`src/rtl/track_input_scheduler_if.sv`:
```
// Signal bundle between the key/judge logic and the background renderer.
// The master drives the raw keys, frame strobe and judgements; the scheduler is the slave.
interface track_input_scheduler_if;
  logic [5:0] key_raw;
  logic       frame_start;
  logic       judge_valid;
  logic [1:0] judge_result;
  logic       key_state;
  logic [3:0] key_ascii;
  logic [2:0] msg;
  logic [5:0] key_pressed;

  modport master (
    output key_raw, frame_start, judge_valid, judge_result,
    input  key_state, key_ascii, msg, key_pressed
  );

  modport slave (
    input  key_raw, frame_start, judge_valid, judge_result,
    output key_state, key_ascii, msg, key_pressed
  );
endinterface

```
`src/rtl/track_input_scheduler.sv`:
```
// Debounces six track keys, grants one of them to the renderer's highlight slot,
// and holds judgement feedback for a fixed number of frames. Outputs move only on frame_start.
module track_input_scheduler #(
  parameter int DEBOUNCE_CYCLES = 250000,
  parameter int HOLD_FRAMES     = 30
) (
  input logic OriginalClk,
  input logic Reset,
  track_input_scheduler_if.slave bus
);

  typedef enum logic {ARB_NONE, ARB_GRANTED} arb_state_t;
  typedef enum logic {MSG_IDLE, MSG_SHOW} msg_state_t;

  localparam int HW = (HOLD_FRAMES < 2) ? 1 : $clog2(HOLD_FRAMES + 1);
  localparam logic [19:0]   DB_LAST   = 20'(DEBOUNCE_CYCLES - 1);
  localparam logic [HW-1:0] HOLD_LOAD = HW'(HOLD_FRAMES);

  logic [5:0]  key_meta, key_sync, key_pressed;
  logic [19:0] db_cnt [6];

  arb_state_t arb_state, arb_next;
  logic [2:0] rr_ptr, rr_next, grant_idx, grant_next;
  logic [2:0] search_idx, cand;
  logic       search_hit;
  logic       key_state, key_state_next;
  logic [3:0] key_ascii, key_ascii_next;

  msg_state_t    msg_state, msg_state_next;
  logic [1:0]    pending_res, pending_res_next;
  logic          pending_valid, pending_valid_next;
  logic [HW-1:0] hold_cnt, hold_next;
  logic [2:0]    msg, msg_next;

  // A key flips only after its synchronized level has disagreed for DEBOUNCE_CYCLES cycles.
  always_ff @(posedge OriginalClk or posedge Reset) begin
    if (Reset) begin
      key_meta    <= '0;
      key_sync    <= '0;
      key_pressed <= '0;
      for (int i = 0; i < 6; i++) db_cnt[i] <= '0;
    end else begin
      key_meta <= bus.key_raw;
      key_sync <= key_meta;
      for (int i = 0; i < 6; i++) begin
        if (key_sync[i] == key_pressed[i]) begin
          db_cnt[i] <= '0;
        end else if (db_cnt[i] >= DB_LAST) begin
          key_pressed[i] <= ~key_pressed[i];
          db_cnt[i]      <= '0;
        end else if (db_cnt[i] != '1) begin
          db_cnt[i] <= db_cnt[i] + 20'd1;
        end
      end
    end
  end

  // Round-robin search: first pressed key strictly after rr_ptr, wrapping modulo 6.
  always_comb begin
    search_hit = 1'b0;
    search_idx = rr_ptr;
    cand       = '0;
    for (int k = 1; k <= 6; k++) begin
      cand = 3'((int'(rr_ptr) + k) % 6);
      if (!search_hit && key_pressed[cand]) begin
        search_hit = 1'b1;
        search_idx = cand;
      end
    end
  end

  always_comb begin
    arb_next       = arb_state;
    grant_next     = grant_idx;
    rr_next        = rr_ptr;
    key_state_next = key_state;
    key_ascii_next = key_ascii;
    if (bus.frame_start && !(arb_state == ARB_GRANTED && key_pressed[grant_idx])) begin
      if (search_hit) begin
        arb_next       = ARB_GRANTED;
        grant_next     = search_idx;
        rr_next        = search_idx;
        key_state_next = 1'b1;
        key_ascii_next = {1'b0, search_idx} + 4'd1;
      end else begin
        arb_next       = ARB_NONE;
        key_state_next = 1'b0;
        key_ascii_next = '0;
      end
    end
  end

  // A judgement arriving with frame_start lands in pending and waits for the next strobe.
  always_comb begin
    msg_state_next     = msg_state;
    pending_res_next   = pending_res;
    pending_valid_next = pending_valid;
    hold_next          = hold_cnt;
    msg_next           = msg;
    if (bus.frame_start) begin
      if (pending_valid) begin
        msg_next           = {1'b0, pending_res};
        hold_next          = HOLD_LOAD;
        pending_valid_next = 1'b0;
        msg_state_next     = MSG_SHOW;
      end else if (msg_state == MSG_SHOW) begin
        if (hold_cnt <= HW'(1)) begin
          hold_next      = '0;
          msg_next       = '0;
          msg_state_next = MSG_IDLE;
        end else begin
          hold_next = hold_cnt - HW'(1);
        end
      end
    end
    if (bus.judge_valid && bus.judge_result != 2'd0) begin
      pending_valid_next = 1'b1;
      pending_res_next   = bus.judge_result;
    end
  end

  always_ff @(posedge OriginalClk or posedge Reset) begin
    if (Reset) begin
      arb_state     <= ARB_NONE;
      grant_idx     <= '0;
      rr_ptr        <= 3'd5;
      key_state     <= 1'b0;
      key_ascii     <= '0;
      msg_state     <= MSG_IDLE;
      pending_res   <= '0;
      pending_valid <= 1'b0;
      hold_cnt      <= '0;
      msg           <= '0;
    end else begin
      arb_state     <= arb_next;
      grant_idx     <= grant_next;
      rr_ptr        <= rr_next;
      key_state     <= key_state_next;
      key_ascii     <= key_ascii_next;
      msg_state     <= msg_state_next;
      pending_res   <= pending_res_next;
      pending_valid <= pending_valid_next;
      hold_cnt      <= hold_next;
      msg           <= msg_next;
    end
  end

  assign bus.key_state   = key_state;
  assign bus.key_ascii   = key_ascii;
  assign bus.msg         = msg;
  assign bus.key_pressed = key_pressed;

endmodule

```
`src/flat_wrapper.sv`:
```
// flat-port wrapper written by rule: the top's interface ports become plain ports
module track_input_scheduler_flat 
#(
  parameter int DEBOUNCE_CYCLES = 250000,
  parameter int HOLD_FRAMES     = 30
)
  (OriginalClk, Reset, bus_key_raw, bus_frame_start, bus_judge_valid, bus_judge_result, bus_key_state, bus_key_ascii, bus_msg, bus_key_pressed);
  track_input_scheduler_if bus_i ();
  input logic OriginalClk;
  input logic Reset;
  input wire logic [$bits(bus_i.key_raw)-1:0] bus_key_raw;
  input wire logic [$bits(bus_i.frame_start)-1:0] bus_frame_start;
  input wire logic [$bits(bus_i.judge_valid)-1:0] bus_judge_valid;
  input wire logic [$bits(bus_i.judge_result)-1:0] bus_judge_result;
  output wire logic [$bits(bus_i.key_state)-1:0] bus_key_state;
  output wire logic [$bits(bus_i.key_ascii)-1:0] bus_key_ascii;
  output wire logic [$bits(bus_i.msg)-1:0] bus_msg;
  output wire logic [$bits(bus_i.key_pressed)-1:0] bus_key_pressed;
  assign bus_i.key_raw = bus_key_raw;
  assign bus_i.frame_start = bus_frame_start;
  assign bus_i.judge_valid = bus_judge_valid;
  assign bus_i.judge_result = bus_judge_result;
  assign bus_key_state = bus_i.key_state;
  assign bus_key_ascii = bus_i.key_ascii;
  assign bus_msg = bus_i.msg;
  assign bus_key_pressed = bus_i.key_pressed;
  track_input_scheduler #(.DEBOUNCE_CYCLES(DEBOUNCE_CYCLES), .HOLD_FRAMES(HOLD_FRAMES)) u_core (.OriginalClk(OriginalClk), .Reset(Reset), .bus(bus_i));
endmodule
```
`config.mk`:
```
export PLATFORM = ihp-sg13g2
export DESIGN_NAME = track_input_scheduler_flat
export DESIGN_NICKNAME = d
export VERILOG_FILES = /design/src/rtl/track_input_scheduler_if.sv /design/src/rtl/track_input_scheduler.sv /design/src/flat_wrapper.sv
export SDC_FILE = /design/constraint.sdc
export NUM_CORES = 1
export LEC_CHECK = 0
export BUFFER_PORTS_ARGS = -buffer_cell sg13g2_buf_2
export CAP_MARGIN = 0
export CORE_ASPECT_RATIO = 0.75
export CORE_MARGIN = 25
export CORE_UTILIZATION = 40
export CTS_BUF_LIST = sg13g2_buf_4 sg13g2_buf_8
export CTS_CLUSTER_DIAMETER = 30
export DETAILED_ROUTE_END_ITERATION = 8
export MAX_ROUTING_LAYER = Metal4
export PLACE_DENSITY_LB_ADDON = 0.05
export SLEW_MARGIN = 20
export SYNTH_ARGS = -nofsm -noshare
export SYNTH_HDL_FRONTEND = slang
export SYNTH_SLANG_ARGS = --single-unit
```
`constraint.sdc`:
```
create_clock -name OriginalClk -period 4 [get_ports OriginalClk]
set_clock_uncertainty 0.15 [all_clocks]
set_input_delay 0.8 -clock OriginalClk [delete_from_list [all_inputs] [get_ports OriginalClk]]
set_output_delay 0.8 -clock OriginalClk [all_outputs]
set_load 0.05 [all_outputs]
```
Word level (Yosys, flattened, before mapping)
Index checks and enable logic that the tools add are counted.

storage, ports and cells
  memory bits (read-only) = 0
  memories kept = 0
  logic and storage cells = 171
  register bits = 161
  input bits = 12
  bits in latches = 0
  bits in writable memories = 0

operators by class
  add/subtract/negate cells = 14
  divide/modulo/power cells = 6
  shift operators = 0
  reduce and logical (&&, ||, !) cells = 33
  eq/ne operators = 12
  multiply operators = 0
  bitwise logic cells = 12
  magnitude comparators = 14
  mux-type cells = 57

operator list
  kind                                                    count
  two-way mux 20 bit                                      18
  modulo 32 x 4 -> 32 bit (second input constant)         6
  adder 20 x 1 -> 20 bit (second input constant)          6
  >= comparator 20 x 18 -> 1 bit (second input constant)  6
  inequality test 20 bit (second input constant)          6
  < comparator 3 x 4 -> 1 bit (second input constant)     7
  two-way mux 3 bit                                       9
  binary-select mux 1 bit (select 3 bit)                  7
  two-way mux 1 bit                                       19
  nonzero test 3 bit                                      6
  AND reduction 2 bit                                     8
  two-way mux 5 bit                                       3
  adder 3 x 3 -> 4 bit (second input constant)            3
  inverter 1 bit                                          12
  adder 3 x 1 -> 4 bit (second input constant)            2
  adder 3 x 2 -> 4 bit (second input constant)            2
  logical AND 1 bit                                       8
  nonzero test 2 bit                                      4
  equality test 1 bit                                     6
  zero test 1 bit                                         6
  <= comparator 5 x 1 -> 1 bit (second input constant)    1
  subtractor 5 x 1 -> 5 bit (second input constant)       1
  two-way mux 4 bit                                       1
  AND reduction 3 bit                                     1

Logic depth before layout (Yosys ltp)
Gate-level depths: netlist of run 1.

  depth after elaboration = 22
  depth in mapped cells = 13

Least setup slack after synthesis of run 1
Ideal clock, no wire load.

  path type = reg-to-reg
  from = reg u_core.key_pressed[4] (netlist: u_core.bus.key_pressed[4])
  to = reg u_core.key_ascii[2] (netlist: u_core.bus.key_ascii[2])
  cell stages (with the launch flop) = 13
  path buffers = 3
  slack = 2.128 ns
  data arrival time = 1.600 ns
  cell sequence = dfrbpq_1 buf_2 mux4_1 or3_1 o21ai_1 buf_2 nor2b_1 and2_1 nand2_2 o21ai_1 buf_4 nor3_1 or3_1

on the way
  word-level cells in the longest chain between the ends = 20

RTL lines
  element                                  line                          source
  start, declared                          track_input_scheduler.sv:19   logic [5:0] key_meta, key_sync, key_pressed;
  start signal, assigned by index          track_input_scheduler.sv:49   key_pressed[i] <= ~key_pressed[i];
  binary-select mux 1 bit (select 3 bit)   track_input_scheduler.sv:65   if (!search_hit && key_pressed[cand]) begin
  two-way mux 1 bit (not written as such)  track_input_scheduler.sv:65
  two-way mux 1 bit                        track_input_scheduler.sv:65
  zero test 1 bit                          track_input_scheduler.sv:65
  logical AND 1 bit                        track_input_scheduler.sv:65
  two-way mux 1 bit                        track_input_scheduler.sv:65
  zero test 1 bit                          track_input_scheduler.sv:65
  logical AND 1 bit                        track_input_scheduler.sv:65
  [4 not listed]                           -
  zero test 1 bit                          track_input_scheduler.sv:65
  logical AND 1 bit                        track_input_scheduler.sv:65
  two-way mux 1 bit                        track_input_scheduler.sv:65
  zero test 1 bit                          track_input_scheduler.sv:65
  logical AND 1 bit                        track_input_scheduler.sv:65
  two-way mux 3 bit                        track_input_scheduler.sv:65
  adder 3 x 1 -> 4 bit                     track_input_scheduler.sv:84   key_ascii_next = {1'b0, search_idx} + 4'd1;
  two-way mux 4 bit                        track_input_scheduler.sv:79   if (search_hit) begin
  end signal, assigned                     track_input_scheduler.sv:139  key_ascii <= key_ascii_next;
  end, declared                            track_input_scheduler.sv:27   logic [3:0] key_ascii, key_ascii_next;

Parallel ways exist; a longest one is shown, timed or not. The select of a mux whose other input is x is not followed.
A chain may end at the register's enable or synchronous reset.

Worst setup path after layout of run 1
  from = reg u_core.rr_ptr[0]
  to = reg u_core.grant_idx[0]

on the way
  word-level cells in the longest chain between the ends = 21

RTL lines
  element                                  line                          source
  start, declared                          track_input_scheduler.sv:23   logic [2:0] rr_ptr, rr_next, grant_idx, grant_next;
  start signal, assigned                   track_input_scheduler.sv:137  rr_ptr <= rr_next;
  adder 3 x 1 -> 4 bit                     track_input_scheduler.sv:64   cand = 3'((int'(rr_ptr) + k) % 6);
  modulo 32 x 4 -> 32 bit                  track_input_scheduler.sv:64
  binary-select mux 1 bit (select 3 bit)   track_input_scheduler.sv:65
  two-way mux 1 bit (not written as such)  track_input_scheduler.sv:65
  two-way mux 1 bit                        track_input_scheduler.sv:65
  zero test 1 bit                          track_input_scheduler.sv:65
  logical AND 1 bit                        track_input_scheduler.sv:65
  two-way mux 1 bit                        track_input_scheduler.sv:65
  [5 not listed]                           -
  two-way mux 1 bit                        track_input_scheduler.sv:65
  zero test 1 bit                          track_input_scheduler.sv:65
  logical AND 1 bit                        track_input_scheduler.sv:65
  two-way mux 1 bit                        track_input_scheduler.sv:65
  zero test 1 bit                          track_input_scheduler.sv:65
  logical AND 1 bit                        track_input_scheduler.sv:65
  two-way mux 1 bit                        track_input_scheduler.sv:65
  AND reduction 2 bit (no line)            -
  end signal, assigned                     track_input_scheduler.sv:136  grant_idx <= grant_next;
  end, declared                            track_input_scheduler.sv:23

Parallel ways exist; a longest one is shown, timed or not. The select of a mux whose other input is x is not followed.

==> results.md, run 1 <==
Timing:
- Setup repair after global routing left no endpoint under its margin.
- Timing would allow up to 397.4 MHz.
- The final number of max-transition violations is 0.
- The routed design could run at a clock period as short as around 2.5 ns.
- The final-layout setup total negative slack is 0 ns.
- The final count of hold timing violations is 0.
- The max-fanout violation count is 1.
- Across all setup checks in the final design, the least slack found is about 1.5 ns.
- Measured against its own limit, the worst slew margin works out to 0.8822.
- On the final layout, the worst hold slack is ~0.04 ns.
- The actual transition at the worst max-transition pin is just under 0.3 ns.
- Of the available clock period, the critical path in the final layout requires 0.6290.
- The final setup violation count is 0.

Global route:
- For this run, the total global-route usage over all layers was measured as 0.06714.
- The via count of the first global-routing pass was around 5500.
- Global routing finished with a remaining overflow of 0.
- The largest net degree at the start of global routing is 17.
- The number of antenna violations at the first check in global routing is 0.
- The first-pass GRT wire length is between 30000 and 40000 um.

Yosys:
- The synthesis warning total is 1.
- The combined area of all synthesized cells is 0.01335 mm^2.
- Synthesis inferred about 150 register bits.
- Yosys attributes the largest share of cell area to dfrbpq_1 54%, nor2_1 6.1%, xnor2_1 6.0%.
- In this run the mean area of a mapped cell was around 18 um^2.
- The cell taking the most area after synthesis is dfrbpq_1.
- The share of Yosys cell area claimed by the top area cell type is 0.5359.
- After technology mapping, the gate count stands at between 700 and 800.
- The netlist uses 37 different library cells.
- For this run, the register share of the synthesized area comes to 0.5359.

Cells and area:
- The most frequent standard cell in the layout excluding fill and tap cells is dfrbpq_1.
- The net count reported at finish is around 830.
- The final non-filler cell total is 834.
- The library cells used most frequently in the layout, excluding fill and tap cells, are 146 x dfrbpq_1, 112 x nor2_1, 55 x inv_1, 55 x xnor2_1, 52 x xor2_1.
- The area growth from synthesis to layout is 9.571%.
- The number of antenna diodes in the final layout is 0.
- The proportion of layout cells with a drive suffix above 1 is 0.1115.

Worst setup path:
- For the worst setup path, the data arrival time is about 2.6 ns.
- The required time at the endpoint of the critical path is slightly above 4 ns.
- The critical setup path kind is reg2reg.
- The startpoint type of the worst setup path is a flop.
- The maximum net fanout on the critical path is 8.
- The worst reg2reg path startpoint is u_core.rr_ptr[0]$_DFFE_PP1P_.
- The most critical setup path has its startpoint at u_core.rr_ptr[0]$_DFFE_PP1P_.
- The endpoint type of the worst setup path is a flop.

Clock network:
- The H-tree was split into 5 levels.
- Buffers inserted to repair hold after CTS numbered 0.
- The longest clock path from root to sink contains 3 buffers.
- The TritonCTS clock tree is done.
- Clock tree synthesis inserted a total of between 40 and 50 buffers.
- The clock reaches the later pin of the worst-skew pair after roughly 0.30 ns.
- The buffers inserted during post-CTS setup optimization is 0.
- The cell chosen for the clock root is buf_8.
- In this run, post-CTS repair resized a total of 0 instances.
- Clock tree synthesis found a total of around 150 sinks.
- Clock-pin slew was measured on the worst setup and hold paths at around 0.030 ns.

Floorplanning:
- The die covers 0.05432 mm^2.
- The initial cell density of the core is 0.4096.
- The region available for standard cell placement spans between 0.03 and 0.04 mm^2.
- The number of top-level design ports is 26.
- The height of the die is around 210 um.
- The flow inserted 0 tap cells.
- The horizontal die dimension is around 260 um.
- After floorplanning, the core was divided into 41 placement rows.

Drt:
- For this run, design rule violations remaining after detail routing come to 0.
- The routed via count is 5097.
- The count of nets left with antenna violations once routing finished came out at 0.
- After the first detailed-routing iteration, the DRC count stood at between 150 and 200.
- The average via count per standard cell is between 6 and 7.
- The final routed wirelength across all metal layers is roughly 19000 um.
- After detailed routing, the average wire length per cell comes to 22.62 um.
- For this run, the detailed router's first-pass iteration total came to 4.

Status:
- The checks that failed: fanout limit.
- The run finished, with violations left.

Placement:
- The congestion estimate from routability-driven global placement came to 0.6090.
- Prior to clock tree synthesis, the placed netlist has a worst setup slack of about 1.5 ns.
- After detailed placement, the design holds a cell count of ~770.
- Input and output buffers added on the ports amount to 23.
- The detailed placement HPWL is around 14000 um.

Worst hold path:
- The class of the worst hold path is reg2reg.
- The origin of the worst min-delay path is u_core.key_meta[4]$_DFF_PP0_.

Pwr:
- The leakage power figure is about 1200 nW.
- Across the VDD grid, the largest voltage drop is roughly 0.0051 V.
- In this run the power density over the cells is 237.4 mW/mm^2.

Run:
- The max capacitance violation total is 0.
final cells by class:
class / count / area [um^2]
Multi-Input combinational cell: 511 / 5443
Clock buffer: 49 / 1156
Fill cell: 1911 / 17960
Tie cell: 2 / 14.52
Timing Repair Buffer: 71 / 558.8
Clock inverter: 14 / 76.20
Inverter: 41 / 223.2
Sequential cell: 146 / 7152
routing by layer:
layer,track usage,up-vias,wire (um)
Metal1,-,2761,-
Metal2,0.1169,2296,10130
Metal3,0.08040,40,8548
Metal4,0,0,195
Metal5,-,-,0
worst paths after layout:
| check | slack, ns | depth (start not counted) | end |
|---|---|---|---|
| min in group asynchronous | 0.71 | 2 | u_core.db_cnt[63]$_DFF_PP0_ |
| setup / recovery | 1.48 | 11 | u_core.grant_idx[0]$_DFFE_PP0P_ |
| hold reg to reg | 0.04 | 0 | u_core.key_sync[4]$_DFF_PP0_ |
| hold / removal | 0.04 | 0 | u_core.key_sync[4]$_DFF_PP0_ |
| max in group asynchronous | 2.05 | 6 | u_core.db_cnt[34]$_DFF_PP0_ |
| setup reg to reg | 1.48 | 11 | u_core.grant_idx[0]$_DFFE_PP0P_ |
registers in the layout (all words and copies together) (netlist names):
signal / count
u_core.key_sync: 6
u_core.bus.msg: 2
u_core.hold_cnt: 5
u_core.rr_ptr: 2
u_core.key_meta: 6
u_core.arb_state: 1
u_core.db_cnt: 108
u_core.msg_state: 1
u_core.bus.key_pressed: 6
u_core.pending_res: 2
u_core.pending_valid: 1
u_core.grant_idx: 3
u_core.bus.key_ascii: 3
worst max-delay path, stage by stage, from the launching register on:
cell and delay [ns]:
dfrbpq_1 0.26, buf_1 0.19, buf_1 0.22, mux4_1 0.27
or3_1 0.13, o21ai_1 0.13, nor2b_1 0.22, and2_1 0.16
nand2_2 0.05, o21ai_1 0.22, buf_1 0.20, mux2_1 0.19
logic make-up after synthesis:
family / count (synthesis) / share of synthesized area
AO/OA/AOI/OAI: 83 / 0.06209
XOR/XNOR: 107 / 0.1164
buffers and inverters: 92 / 0.05574
AND/OR/NAND/NOR: 301 / 0.1988
flip-flops: 146 / 0.5359
other: 1 / 0.0005438
multiplexers: 20 / 0.03059
stage by stage:
step                      instance area, um^2    util  total power [W]
after floorplan                         13350       -         0.002109
after global placement                  13390  0.4110         0.002126
after detailed placement                13390  0.4110         0.002128
after CTS                               14620  0.4488         0.003506
after global routing                    14620  0.4488         0.003583
final                                   14620  0.4488         0.003471
where the power goes:
group	internal (W)	total [W]	switching [W]
Clock	0.000905	0.00136	0.000454
Combinational	0.0000284	0.0000836	0.0000551
Sequential	0.00201	0.00203	0.0000194
Total	0.00294	0.00347	0.000528
cells in the mapped netlist:
cell type,instances
nand2b_1,6
dfrbpq_1,146
inv_1,41
buf_2,25
xor2_1,52
nand4_1,15
a221oi_1,5
nor2b_2,2
or4_1,1
mux2_2,3
buf_4,1
and3_1,6
nor3_2,1
a21o_1,7
nor2_2,7
xnor2_1,55
or3_1,4
nand3b_1,1
nor4_1,13
tielo,1
and2_1,13
mux2_1,15
nand2_1,51
nor2_1,112
or2_1,7
nor2b_1,4
buf_8,6
nand2_2,1
and4_1,15
mux4_1,2
buf_1,19
and2_2,6
o21ai_1,31
nor3_1,7
a22oi_1,13
nand3_1,29
a21oi_1,27
No activity file was read; power rests on OpenSTA's default activity.
==> run 2, diff against run 1 <==
==> constraint.sdc (replaced) <==
create_clock -name OriginalClk -period 2.6 [get_ports OriginalClk]
set_clock_uncertainty 0.15 [all_clocks]
set_input_delay 0.52 -clock OriginalClk [delete_from_list [all_inputs] [get_ports OriginalClk]]
set_output_delay 0.52 -clock OriginalClk [all_outputs]
set_load 0.05 [all_outputs]
==> results.md, run 2 (same netlist as run 1, synthesis figures left out) <==
Status:
- The flow ran to the end, but the final reports show violations.
- The final reports fail on fanout limit.

Global route:
- The first-pass GRT wire length is 32440 um (+1.3%).
- The sum of overflow across all layers after global routing is 0 (unchanged).
- The largest net degree at the start of global routing came to 17 (unchanged).
- The via count of the first global-routing pass was 5395 (-2.0%).
- The total track usage was 0.06818 (+0.001033).
- The number of antenna violations at the first check in global routing is 0 (unchanged).

Clock network:
- The cell chosen for the clock root is buf_8.
- TritonCTS built the clock tree.
- The insertion delay of the later-clocked pin in the worst-skew pair is 0.30 ns (about the same).
- The number of CTS-inserted buffers came to 49 (unchanged).
- The number of sinks handled by clock tree synthesis came to 146 (unchanged).
- The buffers inserted during post-CTS setup optimization was 0 (unchanged).
- The number of levels the H-tree was split into was 5 (unchanged).
- The number of hold-repair buffers added at the cts stage is 0 (unchanged).
- The clock input transition at the sequential cells of the worst setup and hold paths is 0.03 ns (about the same).
- The quantity of gates resized following cts is 0 (unchanged).
- The maximum count of clock buffers along a single path came to 3 (unchanged).

Pwr:
- The switching component of the power is 0.0008294 W (+57%).
- The proportion of power drawn by flip-flops and latches is 0.582 (-0.002).
- The power density over the cells came to 365.7 mW/mm^2 (+54%).
- The switching share of power came to 0.1548 (+0.002619).
- The clock network power share is 0.394 (+0.002).
- The leakage power figure is 1195 nW (-0.48%).
- The maximum VDD drop was 0.006584 V (+29%).
- The internal power component is 0.004527 W (+54%).
- The combinational share of power is 0.024 (about the same).

Timing:
- The final-layout setup total negative slack is 0 ns (unchanged).
- The relative slew slack is 0.8636 (-0.01853).
- The worst hold slack was 0.04117 ns (+0.0009821 ns).
- Setup repair after global routing left no endpoint under its margin.
- The final setup violation count was 0 (unchanged).
- The actual transition at the worst max-transition pin is 0.3419 ns (+0.04645 ns).
- The final number of max-transition violations is 0 (unchanged).
- The final count of hold timing violations is 0 (unchanged).
- The max-fanout violation count is 1 (unchanged).
- The final critical-path share of the clock period came to 0.8722 (+0.2432).
- The clock period minus worst slack is 2.268 ns (-0.2484 ns).
- The maximum frequency from static timing analysis is 441.0 MHz (+11%).

Cells and area:
- The proportion of layout cells with a drive suffix above 1 is 0.1148 (+0.003322).
- The register containing the most flip-flops in the final layout is u_core.db_cnt.
- The number of flip-flops under the largest register name is 108 (unchanged).
- The library cells used most frequently in the layout, excluding fill and tap cells, are 146 x dfrbpq_1, 112 x nor2_1, 55 x xnor2_1.
- The growth of design area from synthesis to finish is 9.761%.
- The net count reported at finish is 836 (+0.24%).
- The number of inserted diodes came to 0 (unchanged).
- The most frequent standard cell in the layout excluding fill and tap cells is dfrbpq_1.
- The number of fillers in the final layout came to 1931 (+1.0%).

Worst setup path:
- The critical register-to-register path endpoint is u_core.grant_idx[0]$_DFFE_PP0P_.
- The critical path starts at u_core.rr_ptr[0]$_DFFE_PP1P_.
- The logic depth of the worst register-to-register path is 9 (-2).
- The required time at the endpoint of the critical path is 2.63 ns (-1.40 ns).
- The data arrival time of the critical path was 2.30 ns (-0.25 ns).
- The worst register-to-register path begins at u_core.rr_ptr[0]$_DFFE_PP1P_.
- The critical setup path kind is reg2reg.
- The most critical setup path has its endpoint at u_core.grant_idx[0]$_DFFE_PP0P_.
- The maximum net fanout on the critical path is 8 (unchanged).
- The endpoint type of the worst setup path is a flop.
- The internal reg-to-reg setup slack is 0.33 ns (-1.15 ns).
- STA classifies the critical path startpoint as a flop.

Floorplanning:
- The well-tap cell count is 0 (unchanged).
- The number of core rows is 41 (unchanged).
- The horizontal die dimension is 260.9 um (unchanged).
- The number of top-level design ports is 26 (unchanged).
- The initial cell density of the core is 0.4096 (unchanged).
- The height of the die was 208.2 um (unchanged).
- The area of the die is 0.05432 mm^2 (unchanged).
- The total core area is 0.03258 mm^2 (unchanged).

Drt:
- The detailed-routed wire length on Metal3 is 8734 um (+2.2%).
- The detailed-router iteration count before antenna repair is 4 (unchanged).
- The final routed wirelength across all metal layers is 19390 um (+2.7%).
- The number of design rule violations left after detail routing is 0 (unchanged).
- The routed length on Metal2 is 10470 um (+3.4%).
- The routed via count is 5024 (-1.4%).
- The routed wire length per instance is 23.19 um (+2.5%).
- The violation count after the first detailed-route iteration is 205 (+5.1%).
- The remaining antenna violation count is 0 (unchanged).
- The average via count per standard cell came to 6.010 (-1.7%).
- The amount of wire on Metal4 after detailed routing is 179 um (-8.2%).

Placement:
- The detailed placement HPWL is 14070 um (+3.4%).
- The weighted congestion reported at the end of routability-driven placement was 0.5966 (-2.0%).
- The count of input and output buffers came to 23 (unchanged).

Worst hold path:
- In this run the worst hold path is classified as reg2reg.

Run:
- The max capacitance violation total is 0 (unchanged).
[run 2: changes by cell type in the layout (fill, tap and decap cells not counted), sizes merged]
cell	delta
buf	+2
[run 2: worst max-delay path, stage by stage, from the launching register on]
cell      delay (ns)
dfrbpq_1        0.29
nor2b_2         0.22
a221oi_1        0.11
o21ai_1         0.31
nor2b_1         0.23
and2_1          0.15
nand2_2         0.05
o21ai_1         0.25
buf_1           0.19
mux2_1          0.18
[run 2: worst min path at each step]
stage / from / end / slack [ns] / cells after the start
after floorplan: u_core.key_meta[0]$_DFF_PP0_ / u_core.key_sync[0]$_DFF_PP0_ / 0.03 / 0
after global placement: u_core.key_meta[1]$_DFF_PP0_ / u_core.key_sync[1]$_DFF_PP0_ / 0.04 / 0
after detailed placement: u_core.key_meta[0]$_DFF_PP0_ / u_core.key_sync[0]$_DFF_PP0_ / 0.03 / 0
after CTS: u_core.key_meta[0]$_DFF_PP0_ / u_core.key_sync[0]$_DFF_PP0_ / 0.04 / 0
after global routing: u_core.key_meta[2]$_DFF_PP0_ / u_core.key_sync[2]$_DFF_PP0_ / 0.05 / 0
final: u_core.key_meta[0]$_DFF_PP0_ / u_core.key_sync[0]$_DFF_PP0_ / 0.04 / 0
[run 2: routing by layer]
metal,vias to the layer above,GRT usage,share of wire
Metal3,39,0.08189,0.45
Metal1,2762,-,-
Metal5,-,-,0
Metal4,0,0,0.0092
Metal2,2223,0.1184,0.54
[run 2: layout make-up]
type	count	area [um^2]	area share
Clock buffer	49	1156	0.07889
Clock inverter	14	76.20	0.005202
Inverter	41	225.0	0.01536
Multi-Input combinational cell	511	5443	0.3716
Sequential cell	146	7152	0.4882
Tie cell	2	14.52	0.0009908
Timing Repair Buffer	73	582.4	0.03976
[run 2: stage by stage]
step                        util  total power (W)  instance area [um^2]  cells  worst slack (ns)
after floorplan                -         0.003232                 13360    751            0.4513
after global placement    0.4118         0.003271                 13420    773            0.4819
after detailed placement  0.4118         0.003275                 13420    773            0.3991
after CTS                 0.4496         0.005400                 14650    836            0.3962
after global routing      0.4496         0.005518                 14650    836            0.1925
final                     0.4496         0.005357                 14650    836            0.3322
[run 2: power groups by stage]
stage | Combinational, W | Clock, W | Sequential, W
2_1_floorplan | 0.0000825 | 0 | 0.00315
3_3_place_gp | 0.000130 | 0 | 0.00314
3_5_place_dp | 0.000132 | 0 | 0.00314
4_1_cts | 0.000134 | 0.00215 | 0.00312
5_1_grt | 0.000147 | 0.00225 | 0.00312
6_report | 0.000130 | 0.00211 | 0.00312
==> run 3, diff against run 2 <==
--- a/config.mk
+++ b/config.mk
@@ -8,7 +8,6 @@
 export BUFFER_PORTS_ARGS = -buffer_cell sg13g2_buf_2
 export CAP_MARGIN = 0
 export CORE_ASPECT_RATIO = 0.75
-export CORE_MARGIN = 25
 export CORE_UTILIZATION = 40
 export CTS_BUF_LIST = sg13g2_buf_4 sg13g2_buf_8
 export CTS_CLUSTER_DIAMETER = 30
==> results.md, run 3 (same netlist as run 1, synthesis figures left out) <==
Status:
- The flow ran to the end, but the final reports show violations.
- The final reports fail on fanout limit.

Worst setup path:
- The count of buffer and inverter cells on the critical path came to 1 (unchanged).
- The startpoint type of the worst setup path is a flop.
- The endpoint type of the worst setup path is a flop.
- The cell family with the largest share of critical-path delay is simple AND/OR/NAND/NOR gates.
- In this run the critical register-to-register path is captured at u_core.bus.key_ascii[2]$_DFFE_PP0P_.
- The maximum net fanout on the critical path is 8 (unchanged).
- The most frequent cell on the critical path is o21ai_1.
- The data arrival time of the critical path is 2.34 ns (+0.04 ns).
- The logic depth of the worst register-to-register path is 10 (+1).
- Following the worst setup path forward leads to its endpoint at u_core.bus.key_ascii[2]$_DFFE_PP0P_.
- For this design, the slowest cell found on the critical path is o21ai_1.
- The worst reg2reg path startpoint is u_core.rr_ptr[0]$_DFFE_PP1P_.
- Tracing the worst setup path back leads to its startpoint at u_core.rr_ptr[0]$_DFFE_PP1P_.
- The maximum single-stage delay on the critical path came to 0.33 ns (+0.02 ns).
- The critical setup path kind is reg2reg.
- The critical path goes through buf_2 -> nor2b_2 -> a221oi_1 -> o21ai_1 -> nor2b_1 -> and2_1 -> nand2_2 -> o21ai_1 -> nor3_1 -> or3_1.
- The required time at the endpoint of the critical path is 2.63 ns (about the same).
- The internal reg-to-reg setup slack is 0.29 ns (-0.04 ns).
- The number of logic stages on the critical path including buffering is 10 (+1).

Floorplanning:
- The area of the die is 0.04751 mm^2 (-13%).
- The well-tap cell count came to 0 (unchanged).
- The number of top-level design ports is 26 (unchanged).
- The height of the die was 193.2 um (-7.2%).
- The number of core rows is 41 (unchanged).
- The total core area is 0.03258 mm^2 (unchanged).
- The horizontal die dimension is 245.9 um (-5.7%).
- The initial cell density of the core was 0.4096 (unchanged).

Pwr:
- The power density over the cells is 365.4 mW/mm^2 (about the same).
- The switching component of the power is 0.0008281 W (-0.15%).
- The proportion of power drawn by flip-flops and latches is 0.582 (about the same).
- The clock network power share is 0.393 (about the same).
- The leakage power figure is 1199 nW (+0.37%).
- The maximum VDD drop was 0.004249 V (-35%).
- The combinational share of power is 0.024 (about the same).
- The internal power component was 0.004527 W (about the same).
- The switching share of power was 0.1546 (-0.0002104).

Cells and area:
- The number of flip-flops under the largest register name is 108 (unchanged).
- The final non-filler cell total is 838 (+0.24%).
- Counting flops per register, the top entry is u_core.db_cnt.
- The number of inserted diodes is 0 (unchanged).
- The library cell used most frequently in the layout, excluding fill and tap cells, is dfrbpq_1.
- The growth of design area from synthesis to finish was 9.828% (about the same).
- The library cells used most frequently in the layout, excluding fill and tap cells, are 146 x dfrbpq_1, 112 x nor2_1, 55 x xnor2_1.
- The net count reported at finish is 838 (+0.24%).
- The number of fillers in the final layout is 1911 (-1.0%).
- The proportion of layout cells with a drive suffix above 1 is 0.1146 (-0.0002741).

Worst hold path:
- The class of the worst hold path is reg2reg.

Clock network:
- The clock input transition at the sequential cells of the worst setup and hold paths is 0.02 ns (about the same).
- The number of CTS-inserted buffers came to 49 (unchanged).
- The buffers inserted during post-CTS setup optimization is 0 (unchanged).
- The number of sinks handled by clock tree synthesis is 146 (unchanged).
- TritonCTS built the clock tree.
- Clock tree synthesis selected as its root buffer the cell buf_8.
- The number of levels the H-tree was split into is 5 (unchanged).
- The quantity of gates resized following cts was 0 (unchanged).
- The insertion delay of the later-clocked pin in the worst-skew pair is 0.30 ns (about the same).
- The number of hold-repair buffers added at the cts stage is 0 (unchanged).
- The maximum count of clock buffers along a single path is 3 (unchanged).

Timing:
- The maximum frequency from static timing analysis is 433.7 MHz (-1.6%).
- The final number of max-transition violations is 0 (unchanged).
- The final setup violation count is 0 (unchanged).
- Setup repair after global routing left no endpoint under its margin.
- The actual transition at the worst max-transition pin is 0.3908 ns (+0.04884 ns).
- The clock period minus worst slack was 2.306 ns (+0.03804 ns).
- The final critical-path share of the clock period is 0.8869 (+0.01463).
- The final count of hold timing violations is 0 (unchanged).
- The worst hold slack is 0.04207 ns (+0.0009032 ns).
- The relative slew slack is 0.8441 (-0.01948).
- The final-layout setup total negative slack is 0 ns (unchanged).
- The max-fanout violation count is 1 (unchanged).

Global route:
- The largest net degree at the start of global routing is 17 (unchanged).
- The number of antenna violations at the first check in global routing came to 0 (unchanged).
- The via count of the first global-routing pass is 5396 (+0.019%).
- The first-pass GRT wire length is 31920 um (-1.6%).
- The total track usage is 0.07794 (+0.009762).
- The sum of overflow across all layers after global routing came to 0 (unchanged).

Drt:
- The final routed wirelength across all metal layers is 19100 um (-1.5%).
- The average via count per standard cell came to 6.109 (+1.6%).
- The number of design rule violations left after detail routing was 0 (unchanged).
- The routed wire length per instance is 22.79 um (-1.7%).
- The violation count after the first detailed-route iteration is 203 (-0.98%).
- The detailed-router iteration count before antenna repair is 4 (unchanged).
- The routed via count is 5119 (+1.9%).
- The remaining antenna violation count is 0 (unchanged).

Placement:
- The placed instance count is 775 (+0.26%).
- The weighted congestion reported at the end of routability-driven placement is 0.5746 (-3.7%).
- The detailed placement HPWL is 13710 um (-2.5%).
- The count of input and output buffers came to 23 (unchanged).

Run:
- The max capacitance violation total is 0 (unchanged).
run 3: cell types whose count changed in the layout (fill, tap and decap cells not counted), sizes merged:
cell,delta
buf,+2
run 3: worst min-delay path by stage:
| stage | start | cells past startpoint | end |
|---|---|---|---|
| after floorplan | u_core.key_meta[0]$_DFF_PP0_ | 0 | u_core.key_sync[0]$_DFF_PP0_ |
| final | u_core.key_meta[3]$_DFF_PP0_ | 0 | u_core.key_sync[3]$_DFF_PP0_ |
| after CTS | u_core.key_meta[1]$_DFF_PP0_ | 0 | u_core.key_sync[1]$_DFF_PP0_ |
| after global routing | u_core.key_meta[3]$_DFF_PP0_ | 0 | u_core.key_sync[3]$_DFF_PP0_ |
| after global placement | u_core.key_meta[1]$_DFF_PP0_ | 0 | u_core.key_sync[1]$_DFF_PP0_ |
| after detailed placement | u_core.key_meta[4]$_DFF_PP0_ | 0 | u_core.key_sync[4]$_DFF_PP0_ |
run 3: through the flow:
step / utilization / cell area, um^2 / setup WS (ns) / total power (W)
floorplan: - / 13360 / 0.4513 / 0.003232
global placement: 0.4121 / 13430 / 0.4259 / 0.003272
detailed placement: 0.4121 / 13430 / 0.3653 / 0.003274
CTS: 0.4499 / 14660 / 0.3667 / 0.005394
global route: 0.4499 / 14660 / 0.1827 / 0.005521
finish: 0.4499 / 14660 / 0.2942 / 0.005356
run 3: metal layers:
layer | global-route usage | routed length, um
Metal3 | 0.09408 | 8997
Metal4 | 0 | 214
Metal5 | - | 0
Metal2 | 0.1344 | 9887
run 3: area by class of cell:
type | count | area, um^2 | area share
clock buffer | 49 | 1156 | 0.07885
clock inverter | 14 | 76.20 | 0.005199
inverter | 41 | 225.0 | 0.01535
multi-input combinational | 511 | 5443 | 0.3713
sequential | 146 | 7152 | 0.4879
tie | 2 | 14.52 | 0.0009902
timing repair buffer | 75 | 591.5 | 0.04035
run 3: power groups by stage:
| stage | logic (W) | clock network, W | registers, W |
|---|---|---|---|
| floorplan | 0.0000825 | 0 | 0.00315 |
| global placement | 0.000130 | 0 | 0.00314 |
| detailed placement | 0.000131 | 0 | 0.00314 |
| CTS | 0.000133 | 0.00214 | 0.00312 |
| global route | 0.000146 | 0.00225 | 0.00312 |
| finish | 0.000129 | 0.00211 | 0.00312 |
